--- src/rtl/instruction_fetch.sv ---
// Instruction fetch unit: walks the program counter through a synchronous
// instruction ROM and presents each decoded word to the decoder with a
// valid/ready handshake. Branches are taken at the handshake, and a halt
// opcode parks the unit until the next reset.
module instruction_fetch #(
    parameter int         ADDR_WIDTH  = 8,
    parameter logic [4:0] HALT_OPCODE = 5'b11111
) (
    input  logic                  ClockInput,
    input  logic                  ResetInput,
    input  logic                  RunInput,
    output logic [ADDR_WIDTH-1:0] MemAddressOutput,
    output logic                  MemReadEnableOutput,
    input  logic [21:0]           MemDataInput,
    output logic [4:0]            OpecodeOutput,
    output logic                  AddressingModeOutput,
    output logic [15:0]           OperandOutput,
    output logic                  ValidOutput,
    input  logic                  ReadyInput,
    input  logic                  JumpFlagInput,
    input  logic [ADDR_WIDTH-1:0] JumpAddressInput,
    output logic [ADDR_WIDTH-1:0] PcOutput,
    output logic                  HaltOutput
);

    typedef enum logic [2:0] {
        IDLE    = 3'd0,
        FETCH   = 3'd1,
        LOAD    = 3'd2,
        PRESENT = 3'd3,
        HALTED  = 3'd4
    } state_t;

    localparam logic [ADDR_WIDTH-1:0] PC_ONE = {{(ADDR_WIDTH-1){1'b0}}, 1'b1};

    state_t                  state_q, state_d;
    logic [ADDR_WIDTH-1:0]   pc_q, pc_d;
    logic [4:0]              opcode_q, opcode_d;
    logic                    mode_q, mode_d;
    logic [15:0]             operand_q, operand_d;

    // State, PC and decoder-field registers; reset discards any in-flight word.
    always_ff @(posedge ClockInput or negedge ResetInput) begin
        if (!ResetInput) begin
            state_q   <= IDLE;
            pc_q      <= '0;
            opcode_q  <= '0;
            mode_q    <= 1'b0;
            operand_q <= '0;
        end else begin
            state_q   <= state_d;
            pc_q      <= pc_d;
            opcode_q  <= opcode_d;
            mode_q    <= mode_d;
            operand_q <= operand_d;
        end
    end

    // Next-state logic: the ROM word arrives during LOAD, branch/halt decided at the handshake.
    always_comb begin
        state_d   = state_q;
        pc_d      = pc_q;
        opcode_d  = opcode_q;
        mode_d    = mode_q;
        operand_d = operand_q;
        case (state_q)
            IDLE: begin
                if (RunInput) state_d = FETCH;
            end
            FETCH: begin
                state_d = LOAD;
            end
            LOAD: begin
                opcode_d  = MemDataInput[21:17];
                mode_d    = MemDataInput[16];
                operand_d = MemDataInput[15:0];
                pc_d      = pc_q + PC_ONE;
                state_d   = PRESENT;
            end
            PRESENT: begin
                if (ReadyInput) begin
                    if (opcode_q == HALT_OPCODE) begin
                        // A halt wins over any branch offered in the same cycle.
                        state_d = HALTED;
                    end else begin
                        if (JumpFlagInput) pc_d = JumpAddressInput;
                        state_d = RunInput ? FETCH : IDLE;
                    end
                end
            end
            HALTED: begin
                state_d = HALTED;
            end
            default: begin
                state_d = IDLE;
            end
        endcase
    end

    // Outputs are decoded straight from state so reset clears them without a clock edge.
    assign MemReadEnableOutput  = (state_q == FETCH);
    assign ValidOutput          = (state_q == PRESENT);
    assign HaltOutput           = (state_q == HALTED);
    assign MemAddressOutput     = pc_q;
    assign PcOutput             = pc_q;
    assign OpecodeOutput        = opcode_q;
    assign AddressingModeOutput = mode_q;
    assign OperandOutput        = operand_q;

endmodule

--- config.mk ---
export PLATFORM = ihp-sg13g2
export DESIGN_NAME = instruction_fetch
export DESIGN_NICKNAME = d
export VERILOG_FILES = /design/src/rtl/instruction_fetch.sv
export SDC_FILE = /design/constraint.sdc
export NUM_CORES = 1
export LEC_CHECK = 0
export CAP_MARGIN = 20
export CORE_MARGIN = 25
export CORE_UTILIZATION = 55
export DETAILED_ROUTE_END_ITERATION = 8
export DONT_BUFFER_PORTS = 1
export PLACE_DENSITY = 0.74
export SLEW_MARGIN = 15
export SYNTH_ARGS = -nofsm -noshare
export SYNTH_HDL_FRONTEND = slang
export SYNTH_SLANG_ARGS = --single-unit
--- constraint.sdc ---
create_clock -name ClockInput -period 2.25 [get_ports ClockInput]
set_clock_uncertainty 0.1 [all_clocks]
set_input_delay 0.45 -clock ClockInput [delete_from_list [all_inputs] [get_ports ClockInput]]
set_output_delay 0.45 -clock ClockInput [all_outputs]
set_load 0.02 [all_outputs]
==> results of run 1 <==
[cell usage after synthesis]
library cell     number
sg13g2_a21o_1         4
sg13g2_a21oi_1        6
sg13g2_a21oi_2        1
sg13g2_a22oi_1        7
sg13g2_and2_1         3
sg13g2_and3_1         1
sg13g2_and3_2         1
sg13g2_and4_1         1
sg13g2_and4_2         1
sg13g2_buf_1          8
sg13g2_buf_2          4
sg13g2_buf_8          1
sg13g2_dfrbpq_1      33
sg13g2_inv_1          5
sg13g2_inv_4          1
sg13g2_mux2_1        22
sg13g2_nand2_1        5
sg13g2_nand2_2        1
sg13g2_nand2b_1       2
sg13g2_nand2b_2       1
sg13g2_nand3_1        4
sg13g2_nand3b_1       1
sg13g2_nand4_1        4
sg13g2_nor2_1         2
sg13g2_nor2_2         1
sg13g2_nor2b_2        1
sg13g2_nor3_1         4
sg13g2_o21ai_1       13
[cells by family (layout without fill, tap and decap cells)]
group / Yosys count / count (layout) / share of synthesized area [%]
flops: 33 / 33 / 57.42
simple gates: 33 / 33 / 11.73
buf+inv: 19 / 28 / 5.542
compound gates: 31 / 31 / 11.14
mux: 22 / 22 / 14.18
[layer usage]
metal / up-vias / routed length, um
Metal1: 531 / -
Metal2: 458 / 2853
Metal3: 17 / 2638
Metal4: 0 / 45
Metal5: - / 0
[through the flow]
stage / instances / setup slack, ns / instance area (um2) / hold WS (ns) / util [%]
after detailed placement: 131 / 0.8973 / 2742 / 0.2221 / 56.72
after global placement: 131 / 0.9043 / 2742 / 0.2182 / 56.72
after CTS: 147 / 0.6569 / 2910 / 0.2335 / 60.21
after floorplan: 138 / 1.084 / 2816 / 0.1840 / -
after global routing: 147 / 0.5577 / 2910 / 0.2153 / 60.21
final: 147 / 0.6762 / 2910 / 0.2305 / 60.21
[registers in the layout, summed over array words and instances, names as in the netlist]
| register | cells |
|---|---|
| AddressingModeOutput | 1 |
| MemAddressOutput | 8 |
| OpecodeOutput | 5 |
| OperandOutput | 16 |
| state_q | 3 |
[worst max path at each step]
stage,from,to,slack [ns],cells after the start
floorplan,JumpFlagInput,MemAddressOutput[0],1.08,5
global placement,state_q[1],ValidOutput,0.90,4
detailed placement,state_q[1],ValidOutput,0.90,4
CTS,state_q[1],ValidOutput,0.66,4
global route,state_q[1],ValidOutput,0.56,4
finish,state_q[1],ValidOutput,0.68,4
[area by class of cell]
cell class / count / area (um2) / share of cell area [%]
Clock inverter: 7 / 38.10 / 1.309
Multi-Input combinational cell: 86 / 1043 / 35.85
Sequential cell: 33 / 1617 / 55.55
Timing Repair Buffer: 6 / 43.55 / 1.496
Clock buffer: 9 / 130.6 / 4.489
Inverter: 6 / 38.10 / 1.309
[power by group through the flow]
stage               registers, mW  logic (mW)  clock network, mW
finish                       1.57       0.557              0.289
global route                 1.62       0.615              0.322
CTS                          1.59       0.559              0.298
detailed placement           1.59       0.560                  0
global placement             1.59       0.538                  0
floorplan                    1.46       0.554                  0
==> summary.txt, run 1 <==
Run status
  • Result of the run: completed

GRT
  • Total Routing Usage GR: about 5.4%
  • Fraction of Metal4 tracks used by global routing: 0.06466%
  • Initial antenna violation count: 0
  • Global-route wire length before repair: 7948 um
  • Vias in the first global route: 1038
  • Total congestion overflow: 0
  • Largest net degree at the start of global routing: 34
  • Most Used Layer, Global Route: Metal2
  • Metal2 capacity usage during global routing: roughly 13%
  • Metal3 Track Usage GR: under 10%

STA
  • Number of setup violations in the final report: 0
  • Pins over their fanout limit: 0
  • Fin Setup TNS: 0 ns
  • Tightest slew margin relative to the limit: ~87%
  • Max Freq: 635.4 MHz
  • Total count of hold-check failures in the final report: 0
  • Pins Over Slew Limit: 0
  • RSZ-0062 raised after global routing: false
  • Ratio of final minimum period to clock period: 69.95%
  • Final worst path period need: around 1.6 ns
  • Actual transition at the worst max-transition pin: about 0.32 ns

Cells and area
  • Most frequent cells in the layout: sg13g2_dfrbpq_1, sg13g2_mux2_1, sg13g2_o21ai_1
  • Most common cell after layout, fill and taps aside: sg13g2_dfrbpq_1
  • Layout fillers: between 200 and 250
  • Layout cell share with drive strength beyond 1: 11.56%
  • Final Net Count: roughly 180
  • Antenna cell count: 0
  • Area Overhead vs Synth: 3.351%

Critical path
  • Endpoint required time on the critical path: between 1.5 and 2 ns
  • Critical register-to-register path endpoint: MemAddressOutput[7]
  • Length in cells of the worst reg-to-reg path: 5
  • Number of buffer and inverter instances along the worst setup path: 2
  • Crit Path Class: register to output port
  • Worst reg2reg setup slack: 0.88 ns
  • Worst reg2reg startpoint: MemAddressOutput[0]
  • Maximum fanout along the worst path: 7
  • Slowest cell on crit path: sg13g2_dfrbpq_1
  • Startpoint Class: register
  • Top cell family by delay on the critical path: simple AND/OR/NAND/NOR gates
  • Data arrival time of the worst path: between 1 and 1.5 ns
  • Cell-by-cell trace of the critical path: nor2b_2 > nand2_2 > inv_4 > buf_1
  • Endpoint class of the critical path: output port
  • Longest individual stage delay on the worst path: around 0.25 ns

Die
  • Height of the die: 121.6 um
  • Count of pins on the block boundary: 76
  • Initial standard-cell utilization of the core: between 50 and 60%
  • Total die area: 14780 um2
  • Number of standard-cell rows in the floorplan: 18
  • Placeable Area: 4834 um2
  • Overall die width: ~120 um
  • Tapcells inserted: 0

Clock network
  • TritonCTS clock tree: done
  • Number of setup buffers added after CTS: 0
  • H-Tree Level Count: 3
  • Resized Gates After CTS: 0
  • Clock latency reported for the late side of the worst-skew pair: 0.22 ns
  • Sink count of the clock tree: 33
  • Num CTS Buffers: 9
  • Buffer cell driving the clock tree root: sg13g2_buf_4
  • Quantity of hold-fixing buffers added after cts: 0
  • CTS clk-pin slew, worst paths: approximately 0.040 ns
  • Clock Tree Buf Depth: 2

Synth
  • Number of standard cells after synthesis: between 100 and 150
  • Post-synthesis cell type with the largest combined area: sg13g2_dfrbpq_1
  • Register bit count reported by yosys: 33
  • Mean Syn Cell Area: between 20 and 25 um2
  • Synth top area cells: sg13g2_dfrbpq_1, sg13g2_mux2_1, sg13g2_o21ai_1, sg13g2_a22oi_1, sg13g2_buf_1
  • Synthesized netlist net count: about 170
  • Synth unique cells: 28
  • Sequential-to-total area share from yosys stat: 57.42%
  • Warnings, synthesis: 1
  • Synth Cell Area: roughly 2800 um2
  • Top cell type's share of synthesized area: 57.42%

Power and ir drop
  • Sequential share of power: roughly two thirds
  • Net switching share of the total power: around 32%
  • Int Pwr: ~1.6 mW
  • Lkg Pwr: ~140 nW
  • Design Power: about 2.4 mW
  • Power share of the clock group: a little under an eighth
  • Combinational fraction of design power: between 20% and 30%
  • Switch Pwr: ~0.8 mW
  • Highest ir drop seen on vdd: roughly 4700 uV
  • Power density over the cells: slightly above 800 nW/um2

Min path
  • Worst min-delay path class: input port to async pin

Route
  • Number of detailed-route iterations in the first pass: 4
  • Detailed Route Iter0 Violations: 64
  • Total number of vias: 1006
  • Via/cell ratio: approximately 7
  • Drt wl/cell: 37.67 um
  • DRC violations left: 0
  • Routed Antenna Nets: 0
  • Overall routed net length: 5537 um

Placed design
  • Port buffer count: 0
  • DP Wirelength: about 4500 um
  • Final weighted congestion in routability-driven placement: about 0.55

Run
  • Maxcap violations: 0
Power figures use the tool's default switching activity.
==> inputs of run 2 (changes only) <==
--- a/config.mk
+++ b/config.mk
@@ -5,6 +5,7 @@
 export SDC_FILE = /design/constraint.sdc
 export NUM_CORES = 1
 export LEC_CHECK = 0
+export ABC_AREA = 1
 export CAP_MARGIN = 20
 export CORE_MARGIN = 25
 export CORE_UTILIZATION = 55
==> constraint.sdc (replaced) <==
create_clock -name ClockInput -period 1.63 [get_ports ClockInput]
set_clock_uncertainty 0.1 [all_clocks]
set_input_delay 0.326 -clock ClockInput [delete_from_list [all_inputs] [get_ports ClockInput]]
set_output_delay 0.326 -clock ClockInput [all_outputs]
set_load 0.02 [all_outputs]
==> run 2 against run 1 <==
Net effect:
- non-clock buffer count stayed put
- highest routed layer unchanged
- count of clock-buffer cells in the layout unchanged
- sequential share of layout area fell by 1.8 points
- sequential power rose by 38%
- critical path depth up 3
- worst setup slack got worse by 0.38 ns
- register-to-register slack worse by 0.58 ns
- first-iteration DRC count is 1.6% higher
- area after synthesis up 2.2%
- clock power rose by 43%
==> summary.txt, run 2 <==
Die
  • Count of pins on the block boundary: 76 (unchanged)
  • Initial standard-cell utilization of the core: 59.13% (+0.88 points)
  • Number of standard-cell rows in the floorplan: 18 (unchanged)
  • Total die area: 14970 um2 (+1.3%)
  • Height of the die: 122.3 um (+0.64%)
  • Tapcells inserted: 0 (unchanged)
  • Placeable Area: 4866 um2 (+0.68%)
  • Overall die width: 122.3 um (+0.64%)

Synth
  • Synth Cell Area: 2878 um2 (+2.2%)
  • Dominant synthesized flop cell: sg13g2_dfrbpq_1
  • Top cells by count, synth: sg13g2_dfrbpq_1, sg13g2_nand2_1, sg13g2_mux2_1
  • Mean Syn Cell Area: 18.45 um2 (-9.6%)
  • Count leader, synth: sg13g2_dfrbpq_1
  • Register bit count reported by yosys: 33 (unchanged)
  • Synth unique cells: 23 (-18%)
  • Synth top area cells: sg13g2_dfrbpq_1, sg13g2_mux2_1, sg13g2_nand2_1, sg13g2_nand2_2, sg13g2_nor2_1
  • Synthesized netlist net count: 191 (+10%)
  • Post-synthesis cell type with the largest combined area: sg13g2_dfrbpq_1
  • Number of standard cells after synthesis: 156 (+13%)
  • Warnings, synthesis: 1 (unchanged)
  • Sequential-to-total area share from yosys stat: 56.18% (-1.2 points)
  • Top cell type's share of synthesized area: 56.18% (-1.2 points)

GRT
  • Total congestion overflow: 0 (unchanged)
  • Initial antenna violation count: 0 (unchanged)
  • Global-route wire length before repair: 8582 um (+8.0%)
  • Total Routing Usage GR: 5.697% (+0.30 points)
  • Largest net degree at the start of global routing: 34 (unchanged)
  • Vias in the first global route: 1118 (+7.7%)

Placed design
  • Placed Cells incl. Taps: 151 (+15%)
  • Final weighted congestion in routability-driven placement: 0.5407 (-1.3%)
  • DP Wirelength: 4600 um (+2.5%)
  • Port buffer count: 0 (unchanged)
  • Post-place setup slack: 0.3101 ns (-0.5873 ns)

Route
  • Overall routed net length: 5818 um (+5.1%)
  • Total number of vias: 1072 (+6.6%)
  • Number of detailed-route iterations in the first pass: 4 (unchanged)
  • Routed Antenna Nets: 0 (unchanged)
  • Via/cell ratio: 6.419 (-6.2%)
  • DRC violations left: 0 (unchanged)
  • Detailed Route Iter0 Violations: 65 (+1.6%)
  • Drt wl/cell: 34.84 um (-7.5%)

Clock network
  • Quantity of hold-fixing buffers added after cts: 0 (unchanged)
  • Resized Gates After CTS: 0 (unchanged)
  • Num CTS Buffers: 9 (unchanged)
  • Clock Tree Buf Depth: 2 (unchanged)
  • Number of setup buffers added after CTS: 0 (unchanged)
  • Clock latency reported for the late side of the worst-skew pair: 0.22 ns (about the same)
  • CTS clk-pin slew, worst paths: 0.04 ns (about the same)
  • Sink count of the clock tree: 33 (unchanged)
  • TritonCTS clock tree: done
  • Buffer cell driving the clock tree root: sg13g2_buf_4
  • H-Tree Level Count: 3 (unchanged)

STA
  • RSZ-0062 raised after global routing: false
  • Fin Setup TNS: 0 ns (unchanged)
  • Max Freq: 752.3 MHz
  • Total count of hold-check failures in the final report: 0 (unchanged)
  • Actual transition at the worst max-transition pin: 0.3955 ns (+0.07275 ns)
  • Ratio of final minimum period to clock period: approximately four fifths
  • Pins Over Slew Limit: 0 (unchanged)
  • Pins over their fanout limit: 0 (unchanged)
  • Final worst path period need: 1.329 ns
  • Worst setup slack after layout: 0.3008 ns (-0.3754 ns)
  • Tightest slew margin relative to the limit: 84.23% (-2.9 points)
  • Number of setup violations in the final report: 0 (unchanged)

Critical path
  • Critical register-to-register path endpoint: MemAddressOutput[6]
  • Critical path origin: MemAddressOutput[0]
  • Data arrival time of the worst path: 1.34 ns (+0.32 ns)
  • Endpoint class of the critical path: register
  • Worst reg2reg startpoint: MemAddressOutput[0]
  • Endpoint required time on the critical path: 1.64 ns (-0.06 ns)
  • Maximum fanout along the worst path: 6 (-1)
  • Length in cells of the worst reg-to-reg path: 7 (+2)
  • Startpoint Class: register
  • Crit Path Class: register to register
  • Worst reg2reg setup slack: 0.30 ns (-0.58 ns)

Cells and area
  • Final Non-Filler Cells: 167 (+14%)
  • Most common cell after layout, fill and taps aside: sg13g2_dfrbpq_1
  • Register area: 1617 um2 (unchanged)
  • Layout fillers: 234 (-2.1%)
  • Flip-flop count of the largest register after layout: 16 (unchanged)
  • Antenna cell count: 0 (unchanged)
  • Final Net Count: 197 (+11%)
  • Layout cell share with drive strength beyond 1: 16.77% (+5.2 points)
  • Most frequent cells in the layout: sg13g2_dfrbpq_1, sg13g2_nand2_1, sg13g2_mux2_1
  • Area taken by multi-input logic gates: 1089 um2 (+4.3%)
  • Area Overhead vs Synth: 4.603%

Power and ir drop
  • Lkg Pwr: 136.7 nW (-0.32%)
  • Highest ir drop seen on vdd: 9874 uV (+110%)
  • Power density over the cells: 1141 nW/um2 (+37%)

Run status
  • Result of the run: completed

Min path
  • Worst min-delay path class: input port to async pin

Run
  • Maxcap violations: 0 (unchanged)
## run 2: how the worst max path moves through the flow
stage                                     end  slack (ns)  cells past startpoint
final                     MemAddressOutput[6]        0.30                      7
after global routing      MemAddressOutput[6]        0.20                      7
after CTS                 MemAddressOutput[6]        0.29                      7
after detailed placement  MemAddressOutput[6]        0.31                      7
after global placement    MemAddressOutput[6]        0.40                      7
after floorplan           MemAddressOutput[6]        0.57                      7
## run 2: cell type report
type | instances | share of cell area, %
clock buffer | 9 | 4.340
clock inverter | 7 | 1.266
inverter | 12 | 2.411
multi-input combinational | 100 | 36.17
sequential | 33 | 53.71
timing repair buffer | 6 | 2.110
## run 2: logic make-up (layout without fill, tap and decap cells)
kind of cell,after synthesis,count (layout),synth area share [%]
AND/OR/NAND/NOR,63,63,18.73
multiplexers,22,22,13.87
AO/OA/AOI/OAI,15,15,5.231
buffers and inverters,23,34,5.990
flip-flops,33,33,56.18
## run 2: worst max-delay path, cell delays in order (launching register included)
cell	delay [ns]
sg13g2_dfrbpq_1	0.34
sg13g2_nand3_1	0.26
sg13g2_nor3_1	0.20
sg13g2_nand2_1	0.12
sg13g2_nand2_2	0.06
sg13g2_nand2_2	0.05
sg13g2_nor2b_2	0.06
sg13g2_nor2b_2	0.03
## run 2: power breakdown
part	total [mW]	switching [mW]	internal [mW]
Combinational	0.851	0.407	0.445
Clock	0.413	0.198	0.215
Sequential	2.17	0.514	1.66
Total	3.43	1.12	2.31
## run 2: per-layer routing
layer / vias up / global-route usage (%) / wire (um)
Metal5: - / 0 / 0
Metal4: 0 / 0 / 137
Metal3: 30 / 9.060 / 2589
Metal2: 494 / 14.35 / 3092
Metal1: 548 / - / -
## run 2: metrics by stage
step | hold WS [ns] | power, mW | utilization, % | cell area [um2]
floorplan | 0.2388 | 2.833 | - | 2878
global placement | 0.2873 | 3.006 | 58.39 | 2841
detailed placement | 0.2882 | 3.045 | 58.39 | 2841
CTS | 0.1094 | 3.471 | 61.86 | 3010
global route | 0.09149 | 3.637 | 61.86 | 3010
finish | 0.1057 | 3.434 | 61.86 | 3010
==> inputs of run 3 (changes only) <==
--- a/config.mk
+++ b/config.mk
@@ -5,7 +5,7 @@
 export SDC_FILE = /design/constraint.sdc
 export NUM_CORES = 1
 export LEC_CHECK = 0
-export ABC_AREA = 1
+export ABC_AREA = 0
 export CAP_MARGIN = 20
 export CORE_MARGIN = 25
 export CORE_UTILIZATION = 55
==> constraint.sdc (replaced) <==
create_clock -name ClockInput -period 1.4 [get_ports ClockInput]
set_clock_uncertainty 0.1 [all_clocks]
set_input_delay 0.28 -clock ClockInput [delete_from_list [all_inputs] [get_ports ClockInput]]
set_output_delay 0.28 -clock ClockInput [all_outputs]
set_load 0.02 [all_outputs]
==> run 3 against run 2 <==
Net effect:
- maximum frequency rose by 3.2%
- flip-flop and latch count did not move
- global-route usage barely moved
==> summary.txt, run 3 (same netlist as run 1, synthesis figures left out) <==
Power and ir drop
  • Power share of the clock group: 12.0% (about the same)
  • Sequential share of power: 57.9% (-5.3 points)
  • Power density over the cells: 1325 nW/um2 (+16%)
  • Lkg Pwr: 130.6 nW (-4.4%)
  • Switch Pwr: 1.291 mW (+15%)
  • Combinational fraction of design power: 30.0% (+5.2 points)
  • Net switching share of the total power: 32.50% (-0.076 points)
  • Design Power: 3.973 mW (+16%)
  • Int Pwr: 2.682 mW (+16%)
  • Highest ir drop seen on vdd: 10890 uV (+10%)

Critical path
  • Data arrival time of the worst path: 1.28 ns (-0.06 ns)
  • Endpoint class of the critical path: register
  • Maximum fanout along the worst path: 8 (+2)
  • Slowest cell on crit path: sg13g2_dfrbpq_1
  • Worst reg2reg startpoint: state_q[1]
  • Cell-by-cell trace of the critical path: nor2b_2 > nand2_2 > inv_4 > buf_1 > nand2_1 > a21o_1 > a22oi_1
  • Top cell family by delay on the critical path: simple AND/OR/NAND/NOR gates
  • Number of buffer and inverter instances along the worst setup path: 2 (+2)
  • Startpoint Class: register
  • Longest individual stage delay on the worst path: 0.25 ns (-0.09 ns)
  • Crit Path Class: register to register
  • Endpoint required time on the critical path: 1.39 ns (-0.25 ns)
  • Critical path origin: state_q[1]

GRT
  • Total Routing Usage GR: 5.691% (-0.0061 points)
  • Total congestion overflow: 0 (unchanged)
  • Initial antenna violation count: 0 (unchanged)
  • Fraction of Metal4 tracks used by global routing: 0.03233% (+0.032 points)
  • Most Used Layer, Global Route: Metal2
  • Vias in the first global route: 1057 (-5.5%)
  • Largest net degree at the start of global routing: 34 (unchanged)
  • Metal3 Track Usage GR: 8.879% (-0.18 points)
  • Global-route wire length before repair: 8359 um (-2.6%)
  • Metal2 capacity usage during global routing: 14.52% (+0.17 points)

Placed design
  • DP Wirelength: 4795 um (+4.3%)
  • Final weighted congestion in routability-driven placement: 0.5495 (+1.6%)
  • Placed standard-cell area: 2830 um2 (-0.38%)
  • Port buffer count: 0 (unchanged)

Die
  • Placeable Area: 4834 um2 (-0.67%)
  • Number of standard-cell rows in the floorplan: 18 (unchanged)
  • Overall die width: 121.6 um (-0.64%)
  • Tapcells inserted: 0 (unchanged)
  • Height of the die: 121.6 um (-0.64%)
  • Count of pins on the block boundary: 76 (unchanged)
  • Total die area: 14780 um2 (-1.3%)
  • Initial standard-cell utilization of the core: 58.26% (-0.88 points)

Clock network
  • Quantity of hold-fixing buffers added after cts: 0 (unchanged)
  • CTS clk-pin slew, worst paths: 0.04 ns (about the same)
  • Sink count of the clock tree: 33 (unchanged)
  • Number of setup buffers added after CTS: 0 (unchanged)
  • Clock Tree Buf Depth: 2 (unchanged)
  • Clock latency reported for the late side of the worst-skew pair: 0.22 ns (about the same)
  • Buffer cell driving the clock tree root: sg13g2_buf_4
  • H-Tree Level Count: 3 (unchanged)
  • Resized Gates After CTS: 0 (unchanged)
  • TritonCTS clock tree: done
  • Num CTS Buffers: 9 (unchanged)

Route
  • Number of detailed-route iterations in the first pass: 4 (unchanged)
  • Detailed Route Iter0 Violations: 56 (-14%)
  • Via/cell ratio: 6.824 (+6.3%)
  • Total number of vias: 1085 (+1.2%)
  • Overall routed net length: 5913 um (+1.6%)
  • Drt wl/cell: 37.19 um (+6.7%)
  • DRC violations left: 0 (unchanged)
  • Routed Antenna Nets: 0 (unchanged)

Run
  • Maxcap violations: 0 (unchanged)

STA
  • Pins Over Slew Limit: 0 (unchanged)
  • Tightest slew margin relative to the limit: 86.59% (+2.4 points)
  • Ratio of final minimum period to clock period: 92.00% (+10 points)
  • Actual transition at the worst max-transition pin: 0.3362 ns (-0.05938 ns)
  • Total count of hold-check failures in the final report: 0 (unchanged)
  • Fin Setup TNS: 0 ns (unchanged)
  • Number of setup violations in the final report: 0 (unchanged)
  • Final worst path period need: 1.288 ns (-0.04125 ns)
  • Max Freq: 776.4 MHz (+3.2%)
  • RSZ-0062 raised after global routing: false
  • Pins over their fanout limit: 0 (unchanged)

Cells and area
  • Register area: 1617 um2 (unchanged)
  • Final Net Count: 189 (-4.1%)
  • Layout cell share with drive strength beyond 1: 11.32% (-5.4 points)
  • Flip-flop count of the largest register after layout: 16 (unchanged)
  • Area Overhead vs Synth: 6.508%
  • Area taken by multi-input logic gates: 1043 um2 (-4.2%)
  • Antenna cell count: 0 (unchanged)
  • Finished layout cell area: 2999 um2 (-0.36%)
  • Most frequent cells in the layout: sg13g2_dfrbpq_1, sg13g2_mux2_1, sg13g2_buf_1
  • Most common cell after layout, fill and taps aside: sg13g2_dfrbpq_1
  • Layout fillers: 243 (+3.8%)
  • End-of-flow core utilization: 62.05% (+0.19 points)

Run status
  • Result of the run: completed

Min path
  • Worst min-delay path class: input port to async pin
==> run 3: routing by layer <==
metal	up-vias	wire length, um
Metal2	503	3077
Metal1	551	-
Metal4	0	147
Metal3	31	2688
Metal5	-	0
==> run 3: area by class of cell <==
cell class | instances | area share, %
timing repair buffer | 18 | 4.416
multi-input combinational | 86 | 34.79
clock inverter | 7 | 1.270
sequential | 33 | 53.90
clock buffer | 9 | 4.356
inverter | 6 | 1.270
==> run 3: worst register-to-register path: cells and delay by family (launching register included) <==
kind                   cells  stage delay [ns]
AO/OA/AOI/OAI              2             0.21
AND/OR/NAND/NOR            3             0.39
flip-flops                 1             0.25
buffers and inverters      2             0.21
==> run 3: final timing paths <==
check	endpoint	slack, ns	cells after the start
setup reg to reg	MemAddressOutput[7]	0.11	7
hold reg to reg	state_q[0]	0.23	1
max in group asynchronous	MemAddressOutput[5]	1.12	0
setup / recovery	MemAddressOutput[7]	0.11	7
min in group ClockInput	state_q[2]	0.08	2
hold / removal	OperandOutput[7]	0.06	0
==> run 3: through the flow <==
stage | hold WS (ns) | worst slack, ns | instances
3_5_place_dp | 0.2193 | 0.1345 | 143
2_1_floorplan | 0.1840 | 0.2538 | 138
4_1_cts | 0.06182 | 0.1223 | 159
3_3_place_gp | 0.2088 | 0.2010 | 143
5_1_grt | 0.04159 | 0.03355 | 159
6_report | 0.05632 | 0.1121 | 159
==> run 3: power by group through the flow <==
stage          clock (mW)  sequential (mW)  combinational [mW]
4_1_cts             0.496             2.32                1.21
3_5_place_dp            0             2.32                1.21
6_report            0.478             2.30                1.19
2_1_floorplan           0             2.34               0.891
5_1_grt             0.539             2.36                1.31
3_3_place_gp            0             2.31                1.18
